File: src/rtl/spdif_tx_if.sv
// Sample-pair handshake between an audio source and spdif_tx.
// Strict valid/ready: the source holds i_valid and both samples stable until
// a cycle with i_valid && o_ready; that cycle is the transfer.
interface spdif_tx_if #(
    parameter int DATA_BITS = 24
);
    logic                 i_valid;
    logic                 o_ready;
    logic [DATA_BITS-1:0] i_left;
    logic [DATA_BITS-1:0] i_right;

    // Source side drives the samples and valid, sees ready.
    modport master (
        output i_valid,
        output i_left,
        output i_right,
        input  o_ready
    );

    // Transmitter side consumes the samples and valid, drives ready.
    modport slave (
        input  i_valid,
        input  i_left,
        input  i_right,
        output o_ready
    );
endinterface

File: src/rtl/spdif_tx.sv
// S/PDIF (IEC 60958 consumer) biphase-mark transmitter.
// Takes 24-bit stereo pairs over spdif_tx_if, frames them into 192-frame
// blocks with B/M/W preambles and V/U/C/P bits, and drives one registered
// line. Every line half-cell takes one i_ce strobe; the handshake is
// evaluated on every clock.
// Optional build macro SPDIF_TX_CHSTAT_EN: when defined, slot 30 carries
// C_STATUS[frame] for frames 0..31 (0 afterwards); when undefined slot 30
// is always 0 and C_STATUS is not used.
module spdif_tx #(
    parameter int          DATA_BITS = 24,
    parameter logic [31:0] C_STATUS  = 32'h0000_0004
) (
    input  logic      i_clk,
    input  logic      i_reset_n,
    input  logic      i_ce,
    spdif_tx_if.slave s_if,
    output logic      o_spdif,
    output logic      o_block_start,
    output logic      o_underrun
);
    // Preambles, first half-cell in the MSB, relative to a previous level of 0.
    localparam logic [7:0] PRE_B      = 8'b1110_1000;
    localparam logic [7:0] PRE_M      = 8'b1110_0010;
    localparam logic [7:0] PRE_W      = 8'b1110_0100;
    localparam logic [7:0] LAST_FRAME = 8'd191;

    // Position within the block.
    logic [5:0]           hc_q, hc_d;          // half-cell 0..63 of the subframe
    logic                 sub_q, sub_d;        // 0 = left, 1 = right
    logic [7:0]           frame_q, frame_d;    // frame 0..191

    // Holding register filled by the handshake.
    logic                 hold_full_q, hold_full_d;
    logic [DATA_BITS-1:0] hold_l_q, hold_l_d;
    logic [DATA_BITS-1:0] hold_r_q, hold_r_d;

    // Shift registers for the frame on the line, LSB leaves first.
    logic [DATA_BITS-1:0] sh_l_q, sh_l_d;
    logic [DATA_BITS-1:0] sh_r_q, sh_r_d;
    logic                 v_q, v_d;            // validity flag for this frame

    // Line coding state.
    logic                 lvl_q, lvl_d;        // line level before the current preamble
    logic                 par_q, par_d;        // running parity of slots 4..30
    logic                 spdif_q, spdif_d;
    logic                 block_q, block_d;
    logic                 under_q, under_d;

    // Combinational helpers.
    logic                 accept;
    logic                 frame_load;
    logic [4:0]           slot;
    logic                 data_bit;
    logic                 c_bit;
    logic                 slot_bit;
    logic [7:0]           pre_pat;
    logic                 pre_ref;
    logic                 line_bit;

    assign s_if.o_ready  = ~hold_full_q;
    assign o_spdif       = spdif_q;
    assign o_block_start = block_q;
    assign o_underrun    = under_q;

    // Handshake and frame-load qualifiers; a load at the same edge as a
    // transfer into an empty holding register still sees it empty.
    always_comb begin
        accept     = s_if.i_valid && ~hold_full_q;
        frame_load = i_ce && (hc_q == 6'd0) && ~sub_q;
        slot       = hc_q[5:1];
    end

`ifdef SPDIF_TX_CHSTAT_EN
    // Channel status: one bit per frame for the first 32 frames of a block.
    always_comb begin
        c_bit = 1'b0;
        if (frame_q < 8'd32) begin
            c_bit = C_STATUS[frame_q[4:0]];
        end
    end
`else
    logic unused_c_status;
    assign unused_c_status = ^C_STATUS;

    // Channel status disabled: slot 30 is a constant zero.
    always_comb begin
        c_bit = 1'b0;
    end
`endif

    // Logical value of the slot currently on the line.
    always_comb begin
        data_bit = sub_q ? sh_r_q[0] : sh_l_q[0];
        case (slot)
            5'd28:   slot_bit = v_q;
            5'd29:   slot_bit = 1'b0;
            5'd30:   slot_bit = c_bit;
            5'd31:   slot_bit = par_q;
            default: slot_bit = data_bit;
        endcase
    end

    // Next line level: preamble relative to the level before it, then
    // biphase mark (transition at every slot start, extra one mid-slot for '1').
    always_comb begin
        if (sub_q) begin
            pre_pat = PRE_W;
        end else if (frame_q == 8'd0) begin
            pre_pat = PRE_B;
        end else begin
            pre_pat = PRE_M;
        end
        pre_ref = (hc_q == 6'd0) ? spdif_q : lvl_q;
        if (hc_q < 6'd8) begin
            line_bit = pre_pat[3'd7 - hc_q[2:0]] ^ pre_ref;
        end else if (~hc_q[0]) begin
            line_bit = ~spdif_q;
        end else begin
            line_bit = slot_bit ? ~spdif_q : spdif_q;
        end
    end

    // Next-state logic: handshake every cycle, everything else on i_ce.
    always_comb begin
        hc_d        = hc_q;
        sub_d       = sub_q;
        frame_d     = frame_q;
        hold_full_d = hold_full_q;
        hold_l_d    = hold_l_q;
        hold_r_d    = hold_r_q;
        sh_l_d      = sh_l_q;
        sh_r_d      = sh_r_q;
        v_d         = v_q;
        lvl_d       = lvl_q;
        par_d       = par_q;
        spdif_d     = spdif_q;
        block_d     = 1'b0;
        under_d     = 1'b0;

        // A full holding register is emptied by the frame load; an empty one
        // accepts the next pair. The two cannot happen on the same edge.
        if (frame_load && hold_full_q) begin
            hold_full_d = 1'b0;
        end else if (accept) begin
            hold_full_d = 1'b1;
            hold_l_d    = s_if.i_left;
            hold_r_d    = s_if.i_right;
        end

        if (i_ce) begin
            spdif_d = line_bit;
            hc_d    = hc_q + 6'd1;

            if (hc_q == 6'd63) begin
                sub_d = ~sub_q;
                if (sub_q) begin
                    frame_d = (frame_q == LAST_FRAME) ? 8'd0 : frame_q + 8'd1;
                end
            end

            // Remember the level the preamble is referenced to.
            if (hc_q == 6'd0) begin
                lvl_d = spdif_q;
            end

            // Parity restarts with slot 4 and absorbs each slot up to 30 at
            // its midpoint half-cell.
            if (hc_q == 6'd8) begin
                par_d = 1'b0;
            end else if (hc_q[0] && (hc_q > 6'd8) && (slot != 5'd31)) begin
                par_d = par_q ^ slot_bit;
            end

            // Advance the active sample once its bit has been sent.
            if (hc_q[0] && (hc_q > 6'd8) && (slot < 5'd28)) begin
                if (sub_q) begin
                    sh_r_d = sh_r_q >> 1;
                end else begin
                    sh_l_d = sh_l_q >> 1;
                end
            end

            if (frame_load) begin
                block_d = (frame_q == 8'd0);
                if (hold_full_q) begin
                    sh_l_d = hold_l_q;
                    sh_r_d = hold_r_q;
                    v_d    = 1'b0;
                end else begin
                    sh_l_d  = '0;
                    sh_r_d  = '0;
                    v_d     = 1'b1;
                    under_d = 1'b1;
                end
            end
        end
    end

    // State registers with asynchronous active-low reset.
    always_ff @(posedge i_clk or negedge i_reset_n) begin
        if (!i_reset_n) begin
            hc_q        <= 6'd0;
            sub_q       <= 1'b0;
            frame_q     <= 8'd0;
            hold_full_q <= 1'b0;
            hold_l_q    <= '0;
            hold_r_q    <= '0;
            sh_l_q      <= '0;
            sh_r_q      <= '0;
            v_q         <= 1'b0;
            lvl_q       <= 1'b0;
            par_q       <= 1'b0;
            spdif_q     <= 1'b0;
            block_q     <= 1'b0;
            under_q     <= 1'b0;
        end else begin
            hc_q        <= hc_d;
            sub_q       <= sub_d;
            frame_q     <= frame_d;
            hold_full_q <= hold_full_d;
            hold_l_q    <= hold_l_d;
            hold_r_q    <= hold_r_d;
            sh_l_q      <= sh_l_d;
            sh_r_q      <= sh_r_d;
            v_q         <= v_d;
            lvl_q       <= lvl_d;
            par_q       <= par_d;
            spdif_q     <= spdif_d;
            block_q     <= block_d;
            under_q     <= under_d;
        end
    end
endmodule

File: src/flat_wrapper.sv
// flat-port wrapper written by rule: the top's interface ports become plain ports
module spdif_tx_flat 
#(
    parameter int          DATA_BITS = 24,
    parameter logic [31:0] C_STATUS  = 32'h0000_0004
)
  (i_clk, i_reset_n, i_ce, o_spdif, o_block_start, o_underrun, s_if_i_valid, s_if_i_left, s_if_i_right, s_if_o_ready);
  spdif_tx_if #(.DATA_BITS(DATA_BITS)) s_if_i ();
  input  logic i_clk;
  input  logic i_reset_n;
  input  logic i_ce;
  output logic o_spdif;
  output logic o_block_start;
  output logic o_underrun;
  input wire logic [$bits(s_if_i.i_valid)-1:0] s_if_i_valid;
  input wire logic [$bits(s_if_i.i_left)-1:0] s_if_i_left;
  input wire logic [$bits(s_if_i.i_right)-1:0] s_if_i_right;
  output wire logic [$bits(s_if_i.o_ready)-1:0] s_if_o_ready;
  assign s_if_i.i_valid = s_if_i_valid;
  assign s_if_i.i_left = s_if_i_left;
  assign s_if_i.i_right = s_if_i_right;
  assign s_if_o_ready = s_if_i.o_ready;
  spdif_tx #(.DATA_BITS(DATA_BITS), .C_STATUS(C_STATUS)) u_core (.i_clk(i_clk), .i_reset_n(i_reset_n), .i_ce(i_ce), .s_if(s_if_i), .o_spdif(o_spdif), .o_block_start(o_block_start), .o_underrun(o_underrun));
endmodule
File: config.mk
export PLATFORM = asap7
export DESIGN_NAME = spdif_tx_flat
export DESIGN_NICKNAME = d
export VERILOG_FILES = /design/src/rtl/spdif_tx_if.sv /design/src/rtl/spdif_tx.sv /design/src/flat_wrapper.sv
export SDC_FILE = /design/constraint.sdc
export NUM_CORES = 1
export LEC_CHECK = 0
export BUFFER_PORTS_ARGS = -buffer_cell BUFx3_ASAP7_75t_R
export CAP_MARGIN = 5
export CORE_AREA = 3 3 18 18.2
export CORNER = BC
export DETAILED_ROUTE_END_ITERATION = 6
export DIE_AREA = 0 0 21 21.2
export HOLD_SLACK_MARGIN = 12.0
export SLEW_MARGIN = 20
export SYNTH_ARGS = -nofsm -noshare
export SYNTH_HDL_FRONTEND = slang
export SYNTH_SLANG_ARGS = --single-unit
File: constraint.sdc
# times in ps, capacitances in fF
create_clock -name i_clk -period 250 [get_ports i_clk]
set_clock_uncertainty 10 [all_clocks]
set_input_delay 50 -clock i_clk [delete_from_list [all_inputs] [get_ports i_clk]]
set_output_delay 50 -clock i_clk [all_outputs]
set_load 5 [all_outputs]
## Yosys cells after proc, flatten, opt, wreduce, memory -nomap -nowiden

Cells that the tools add are included.

- Reductions and logical operators: 22
- Divide/modulo/power cells: 0
- Add/sub/neg operators: 3
- Order comparisons: 4
- Multiply operators: 0
- Multiplexer cells: 28
- Bitwise logic cells: 6
- Shifts and indexed selects: 0
- Equality and inequality tests: 10

Operators with widths:

| kind | count |
|---|---|
| $mux 24 | 8 |
| $eq 5x5->1 const B | 4 |
| $mux 1 | 15 |
| $reduce_and 2->1 | 5 |
| $reduce_and 3->1 | 3 |
| $add 8x1->8 const B | 1 |
| $eq 8x8->1 const B | 1 |
| $logic_not 8->1 | 1 |
| $mux 4 | 2 |
| $mux 8 | 1 |
| $reduce_bool 2->1 | 4 |
| $logic_and 1x1->1 | 7 |
| $add 6x1->6 const B | 1 |
| $eq 6x4->1 const B | 1 |
| $eq 6x6->1 const B | 1 |
| $gt 6x4->1 const B | 1 |
| $logic_not 6->1 | 1 |
| $lt 6x4->1 const B | 1 |
| $lt 5x5->1 const B | 1 |
| $ne 5x5->1 const B | 1 |
| $lt 3x4->1 const B | 1 |
| $not 1->1 | 4 |
| $bmux 1 s3 | 1 |
| $ne 3x3->1 const B | 1 |
| other kinds (5) | 6 |

- Bits in writable memories: 0
- Register bits after elaboration: 118
- ROM bits: 0
- Latch bits: 0
- Input port bits: 52
- Logic and storage cells: 87
- Output and inout bits: 4
- Memories kept: 0

## Depth between registers and ports, before layout

Gate-level depths: netlist of run 1.

- Depth after elaboration: 7
- Gate-level depth with buffers: 10
- Mapped depth without buffers: 6

## Worst setup path before layout of run 1

OpenSTA, ideal clock, no wires.

- Kind: register -> register
- Start: register u_core.hc_q[3]
- End: register u_core.frame_q[6]
- Buffers on the path: 0
- Setup time: 14.7 ps
- Path slack: -0.9 ps
- Cell stages (with the launch flop): 7
- Required time: 225.3 ps
- Data arrival time: 226.2 ps
- Period minus slack after synthesis: 250.9 ps
- Cell sequence: DFFASRHQNx1 OR5x1 OR5x1 OR5x1 NOR2x2 AND2x2 AO21x2

- Word-level cells in the longest chain between the ends: 2

Ends and longest elaborated chain:

| item | line | source |
|---|---|---|
| start: declaration | spdif_tx.sv:28 | `logic [5:0] hc_q, hc_d;` |
| start signal: assignment | spdif_tx.sv:202 | `hc_q <= 6'd0;` |
| start signal: assignment | spdif_tx.sv:217 | `hc_q <= hc_d;` |
| $eq 6x6->1 | spdif_tx.sv:154 | `if (hc_q == 6'd63) begin` |
| $reduce_and 3->1 (no line) | n/a |  |
| end signal: assignment | spdif_tx.sv:219 | `frame_q <= frame_d;` |
| end: declaration | spdif_tx.sv:30 | `logic [7:0] frame_q, frame_d;` |

Every way passes these cells.
A chain may end at the register's enable or synchronous reset.

## Final worst setup path of run 1

- Start: register u_core.hc_q[4]
- End: register u_core.frame_q[6]

The elaborated chain is that of the path after synthesis.

==> run metrics, run 1 <==
largest net degree at the start of global routing 51; num rows 55; worst min path class input port to asynchronous set/reset pin; Final nets 863; Post-route DRC 0; Final Cell Area 110 sq um; YS warnings 1; Slowest cell on crit path DFFASRHQNx1; fmax 4100 MHz; RSZ-0062 raised after global routing yes; FF+latch count, synth 118; Power Dens Cells 29,800 nW/um^2; final setup vio count 0; most common cell after layout, fill and taps aside BUFx2; post-synthesis sequential area ratio 54.7%; mapped cell area 81.8 sq um; iteration-0 DRC count of the detailed router 185; GPL Wtd Cong 0.542; port buffer count 55; CP Cell Sequence OR5x1 > OR5x1 > OR5x1 > NOR2x2 > AND2x2 > AO21x2; relative slew slack 57.0%; status completed; TritonCTS clock tree built; worst path bufs/invs 0; via-per-instance ratio 6.47; first-pass GRT wire length 2.78 mm; commonest cells after routing, fill and taps aside 131 x BUFx2, 118 x DFFASRHQNx1, 118 x TIEHIx1; leakage power total 59.0 nW; ys flop type DFFASRHQNx1; routed vias 6,036; reg-to-reg slack, setup 6 ps; CP max FO 5; die width 21 um; gr usage total 4.69%; Worst path top cell family by delay simple AND/OR/NAND/NOR gates; Die H 21.2 um; drt wl/cell 1.87 um; Clock Tree Buf Depth 2; Starting Density 36.8%; Fin. Hold Viols 0; cell count along the critical path 6; Worst Setup End Kind flip-flop; Congestion Overflow GR 0; layout cell share with drive strength beyond 1 40.5%; Required @ worst endpoint 286 ps; r2r endpoint u_core.frame_q[6]; die area 445 sq um; area grow syn2layout 34.6%; Final Max Tran Viols 0; Worst-path clk slew 11 ps; Worst VDD drop 0.00789 V; Worst-Skew Late Latency 66 ps; max_cap viols 0; Async SR Flop Fraction 100%; core area 222 sq um; r2r startpoint u_core.hc_q[4]; Arrival @ worst endpoint 280 ps; Mean Syn Cell Area 0.165 sq um; CTS Buf Count 17; slowest cell delay on critical path 54 ps; total area of sequential cells 44.7 sq um; H-tree levels 4; Worst setup SP type flip-flop; Filler Cell Count 1,086; io pins 56; hpwl dp 1.17 mm; Crit path top cell by count OR5x1; ANT cells 0; DP Area 94.8 sq um; Syn Inst Count 497; ANT nets after route 0; CTS root buffer BUFx4; footprint of the multi-input gates 33.2 sq um; number of global-route vias before repair 5,572; final WL 1.74 mm; clock sinks 118; Reg2Reg Depth 6; Crit Path Category flip-flop to flip-flop; Slew @ Worst Pin 138 ps; count of different cell masters after synthesis 31; Final period util 97.6%; DR pass1 iterations 4; Final min period 244 ps; WHS 12.8 ps
==> worst register-to-register path, stage by stage, from the launching register on <==
cell	delay, ps
DFFASRHQNx1	54
OR5x1	42
OR5x1	37
OR5x1	39
NOR2x2	15
AND2x2	18
AO21x2	14
==> flip-flops by register name, summed over array words and instances (netlist names), 6 cells and up <==
register         flops
u_core.hold_r_q     24
u_core.sh_r_q       24
u_core.sh_l_q       24
u_core.hc_q          6
u_core.hold_l_q     24
u_core.frame_q       8
==> kinds of logic after synthesis <==
group           after synthesis  share of synthesized area [%]
compound gates              170                           22.8
flops                       118                           54.7
other cells                   1                         0.0535
xor+xnor                      9                           1.76
simple gates                144                           16.0
buf+inv                      55                           4.74
==> synthesized netlist by cell type, types with 2 or more instances <==
library cell | instances | area share, %
DFFASRHQNx1 | 118 | 55
BUFx3 | 4 | 0.43
XNOR2x2 | 4 | 0.78
AND4x1 | 7 | 0.87
OA211x2 | 50 | 7.1
OR5x1 | 4 | 0.57
BUFx6f | 3 | 0.53
AND3x1 | 5 | 0.53
OA21x2 | 6 | 0.75
BUFx2 | 34 | 3.0
OR3x1 | 51 | 5.5
AND2x2 | 10 | 1.1
NOR3x1 | 2 | 0.39
OAI22x1 | 3 | 0.53
OR2x2 | 2 | 0.21
OAI21x1 | 8 | 1.1
AO21x1 | 51 | 5.5
NAND2x1 | 5 | 0.53
NOR2x1 | 55 | 5.9
AOI21x1 | 47 | 6.7
INVx1 | 14 | 0.75
XOR2x2 | 5 | 0.98
==> repair_timing <==
action / 4_1_cts / 5_1_grt
gates resized for setup: 0 / 3
setup buffers: 0 / 3
endpoints found under the hold margin: 89 / 30
hold buffers: 101 / 30
endpoints found under the setup margin: 0 / 20
==> worst max-delay path by stage <==
| stage | from | endpoint | slack, ps |
|---|---|---|---|
| after floorplan | u_core.hc_q[3] | u_core.sh_r_q[0] | 2 |
| after global placement | u_core.hc_q[2] | u_core.frame_q[6] | 13 |
| after detailed placement | u_core.hc_q[2] | u_core.frame_q[6] | 10 |
| after CTS | u_core.hold_full_q | s_if_o_ready | 2 |
| after global routing | u_core.hc_q[5] | u_core.sh_l_q[7] | -0.4 |
| final | u_core.hc_q[4] | u_core.frame_q[6] | 6 |
==> power by group <==
part           internal [W]  total, W  switching, W
Combinational      0.000534   0.00104      0.000510
Sequential          0.00113   0.00137      0.000245
Clock              0.000549  0.000867      0.000318
Total               0.00221   0.00328       0.00107
==> layer usage <==
metal  wire, um  part of all wire (%)  GRT usage (%)
M3          851                    49           9.08
M2          630                    36           9.87
M5           88                   5.0           1.88
M7            0                     0              0
M4          173                   9.9           2.18
M6            0                     0              0
==> area by class of cell <==
cell class | instances | area share (%)
Tie cell | 118 | 4.69
Inverter | 14 | 0.556
Clock inverter | 8 | 0.636
Sequential cell | 118 | 40.6
Clock buffer | 23 | 4.28
Tap cell | 110 | 2.91
Multi-Input combinational cell | 323 | 30.1
Timing Repair Buffer | 219 | 16.2
==> metrics by stage <==
stage / power [W] / worst slack [ps] / utilization [%] / TNS, ps / std cells
after floorplan: 0.00220 / 1.79 / - / 0 / 614
after global placement: 0.00235 / 12.6 / 42.7 / 0 / 768
after detailed placement: 0.00236 / 10.1 / 42.7 / 0 / 768
after CTS: 0.00326 / 1.56 / 48.4 / 0 / 900
after global routing: 0.00339 / -0.384 / 49.6 / -0.648 / 933
final: 0.00328 / 5.89 / 49.6 / 0 / 933
(Power assumes the default switching activity.)
==> inputs of run 2 (changes only) <==
PLACE_DENSITY_LB_ADDON = 0.25   (was unset)
==> run metrics, run 2 (synthesized netlist as in run 1, its figures left out) <==
first-pass GRT wire length 2.77 mm; ANT cells 0; final setup vio count 0; CP max FO 50; H-tree levels 4; drt wl/cell 1.89 um; RSZ-0062 raised after global routing no; commonest cells after routing, fill and taps aside 121 x BUFx2, 118 x DFFASRHQNx1, 118 x TIEHIx1; Die H 21.2 um; Power Dens Cells 29,600 nW/um^2; gr usage total 4.73%; Final period util 96.1%; Worst setup SP type flip-flop; post-layout util 48.9%; area grow syn2layout 32.6%; io pins 56; final WL 1.73 mm; total power 0.00322 W; Fin. Hold Viols 0; core area 222 sq um; Final Max Tran Viols 0; Congestion Overflow GR 0; CTS root buffer BUFx4; ANT nets after route 0; M4 Routed Length 150 um; Clock Tree Buf Depth 2; die area 445 sq um; leakage power total 57.9 nW; status completed; fmax 4160 MHz; DR pass1 iterations 4; Worst-path clk slew 11 ps; num rows 55; largest net degree at the start of global routing 51; Post-route DRC 0; Worst-Skew Late Latency 61 ps; max_cap viols 0; Worst Setup End Kind output pin; clock sinks 118; CTS Buf Count 17; Slew @ Worst Pin 138 ps; hpwl dp 1.16 mm; Crit Path Category flip-flop to output pin; iteration-0 DRC count of the detailed router 145; via-per-instance ratio 6.48; worst min path class input port to flip-flop; die width 21 um; length of routed wiring on M2 637 um; relative slew slack 56.9%; routed vias 5,916; Required @ worst endpoint 190 ps; layout cell share with drive strength beyond 1 39.0%; port buffer count 55; Final nets 846; Starting Density 36.8%; Setup TNS Final 0 ps; Worst VDD drop 0.00717 V; Final min period 240 ps; TritonCTS clock tree built; most common cell after layout, fill and taps aside BUFx2; Arrival @ worst endpoint 180 ps; routed wl M3 859 um; GPL Wtd Cong 0.548; number of global-route vias before repair 5,608
==> run 2: worst paths after layout <==
path / startpoint / end / slack [ps] / depth (start not counted)
max reg2reg: u_core.hc_q[3] / u_core.frame_q[6] / 13 / 6
min: s_if_i_right[15] / u_core.hold_r_q[15] / 14 / 4
min reg2reg: u_core.sh_l_q[1] / u_core.sh_l_q[1] / 28 / 1
max: u_core.hold_full_q / s_if_o_ready / 10 / 2
max in group asynchronous: i_reset_n / u_core.hold_r_q[17] / 151 / 4
min in group asynchronous: i_reset_n / u_core.sh_l_q[21] / 20 / 4
==> run 2: critical path: stages, from the launching register on <==
cell and delay (ps):
DFFASRHQNx1 44, BUFx4f 35, BUFx3 30
==> run 2: area by class of cell <==
type,count,area [sq um]
tap,110,3.21
sequential,118,44.7
clock inverter,2,0.160
clock buffer,26,4.80
multi-input combinational,324,33.3
tie,118,5.16
fill,1097,114
timing repair buffer,201,16.6
inverter,14,0.612
==> run 2: metal layers <==
metal	GRT usage, %	vias to the layer above	share of wire [%]
M3	9.24	252	50
M7	0	-	0
M6	0	0	0
M1	-	2233	-
M2	9.93	3367	37
M5	1.78	0	4.5
M4	2.23	64	8.7
==> run 2: report_power, final <==
part	switching [W]	internal [W]	total [W]
Clock	0.000278	0.000526	0.000803
Combinational	0.000510	0.000529	0.00104
Sequential	0.000246	0.00113	0.00137
Total	0.00103	0.00218	0.00322
==> run 2: through the flow <==
step           cells  setup WS [ps]  hold WS [ps]  cell area (sq um)
6_report         913           9.79          14.4                109
2_1_floorplan    614           1.79          23.1               86.9
4_1_cts          898           1.53          12.0                107
3_3_place_gp     765           15.9          28.1               94.8
5_1_grt          913           1.89          12.0                109
3_5_place_dp     765           12.7          28.4               94.8
==> run 2: what timing repair did <==
action	in CTS	in global routing
hold buffers	105	14
hold endpoints to repair	89	14
resized for setup	0	2
setup buffers	0	0
endpoints found under the setup margin	0	9
==> inputs of run 3 (changes only) <==
BUFFER_PORTS_ARGS = unset   (was -buffer_cell BUFx3_ASAP7_75t_R)
DONT_BUFFER_PORTS = 1   (was unset)
HOLD_SLACK_MARGIN = unset   (was 12.0)
clock period = 246 ps   (was 250 ps; I/O delays follow)
==> run metrics, run 3 (synthesized netlist as in run 1, its figures left out) <==
status completed; gr usage total 4.53%; Reg2Reg Depth 6; Worst VDD drop 0.00786 V; RSZ-0062 raised after global routing no; Finished Layout Cells 867; Slew @ Worst Pin 144 ps; hpwl dp 1.07 mm; layout cell share with drive strength beyond 1 35.3%; total power 0.00335 W; via-per-instance ratio 6.60; Min-Delay Endpoint u_core.hold_r_q[20]; ANT nets after route 0; ANT cells 0; Post-route DRC 0; Clock Tree Buf Depth 2; footprint of the multi-input gates 33.2 sq um; area grow syn2layout 27.0%; Final min period 240 ps; Placed Cells 708; Starting Density 36.8%; num rows 55; iteration-0 DRC count of the detailed router 145; most common cell after layout, fill and taps aside BUFx2; leakage power total 54.2 nW; r2r endpoint u_core.frame_q[6]; die area 445 sq um; io pins 56; Final Max Tran Viols 0; total area of sequential cells 44.7 sq um; hold path depth 3; Congestion Overflow GR 0; port buffer count 0; fmax 4160 MHz; Die H 21.2 um; die width 21 um; Worst Setup End Kind flip-flop; clock sinks 118; worst min path class input port to flip-flop; final WL 1.66 mm; Arrival @ worst endpoint 278 ps; Power Dens Cells 32,200 nW/um^2; routed vias 5,722; TritonCTS clock tree built; hold path startpoint s_if_i_right[20]; final setup vio count 0; core area 222 sq um; Final nets 796; relative slew slack 54.9%; Worst-Skew Late Latency 63 ps; reg-to-reg slack, setup 6 ps; Final period util 97.6%; DR pass1 iterations 3; Setup TNS Final 0 ps; Required @ worst endpoint 284 ps; CTS Buf Count 17; commonest cells after routing, fill and taps aside 125 x BUFx2, 118 x DFFASRHQNx1, 118 x TIEHIx1; CP max FO 5; CTS root buffer BUFx4; max_cap viols 0; Fin. Hold Viols 0; H-tree levels 4; Filler Cell Count 1,040; Final Cell Area 104 sq um; r2r startpoint u_core.hc_q[1]; Worst-path clk slew 12 ps; Crit Path Category flip-flop to flip-flop; Worst setup SP type flip-flop; post-layout util 46.8%; GPL Wtd Cong 0.524; DP Area 89.3 sq um; number of global-route vias before repair 5,344; first-pass GRT wire length 2.66 mm; drt wl/cell 1.91 um; largest net degree at the start of global routing 119
[run 3: routing by layer]
metal	part of all wire, %	track usage [%]	vias to the layer above	routed length, um
M5	5.0	1.79	0	83
M4	11	2.37	57	176
M2	36	9.75	3225	603
M3	48	8.42	305	795
M7	0	0	-	0
M6	0	0	0	0
M1	-	-	2135	-
[run 3: through the flow]
| step | setup slack [ps] | hold slack [ps] |
|---|---|---|
| 6_report | 5.79 | 2.62 |
| 5_1_grt | 0.341 | -0.414 |
| 4_1_cts | 6.20 | 0.00847 |
| 3_5_place_dp | 9.12 | 28.1 |
| 3_3_place_gp | 12.5 | 28.2 |
| 2_1_floorplan | -0.0654 | 22.3 |
[run 3: repair_timing]
action / 4_1_cts / 5_1_grt
setup buffers: 0 / 1
hold buffers: 109 / 16
hold endpoints to repair: 169 / 54
setup endpoints to repair: 0 / 1
[run 3: power by group]
part / switching [W] / leakage, nW / total [W] / internal [W]
Clock: 0.000322 / 4.54 / 0.000815 / 0.000492
Combinational: 0.000539 / 35.5 / 0.00114 / 0.000602
Sequential: 0.000248 / 14.2 / 0.00139 / 0.00115
Total: 0.00111 / 54.2 / 0.00335 / 0.00224
[run 3: worst max path at each step]
stage | start | end | slack, ps
3_5_place_dp | u_core.hc_q[2] | u_core.frame_q[6] | 9
6_report | u_core.hc_q[1] | u_core.frame_q[6] | 6
4_1_cts | u_core.hc_q[2] | u_core.frame_q[6] | 6
3_3_place_gp | u_core.hc_q[2] | u_core.frame_q[6] | 13
5_1_grt | u_core.hc_q[1] | u_core.frame_q[6] | 0.3
2_1_floorplan | u_core.hc_q[3] | u_core.frame_q[6] | -0.07
[run 3: area by class of cell]
type | count | area share (%)
tie cells | 118 | 4.96
well taps | 110 | 3.09
flip-flops and latches | 118 | 43.0
clock buffers | 22 | 4.04
multi-input cells | 323 | 31.9
inverters | 14 | 0.589
repair buffers | 152 | 11.6
clock inverters | 10 | 0.799
[run 3: worst max-delay path, stage by stage (launching register included)]
cell and delay, ps:
DFFASRHQNx1 52, OR5x1 40, OR5x1 37, OR5x1 40
NOR2x2 14, AND2x2 17, AO21x2 14
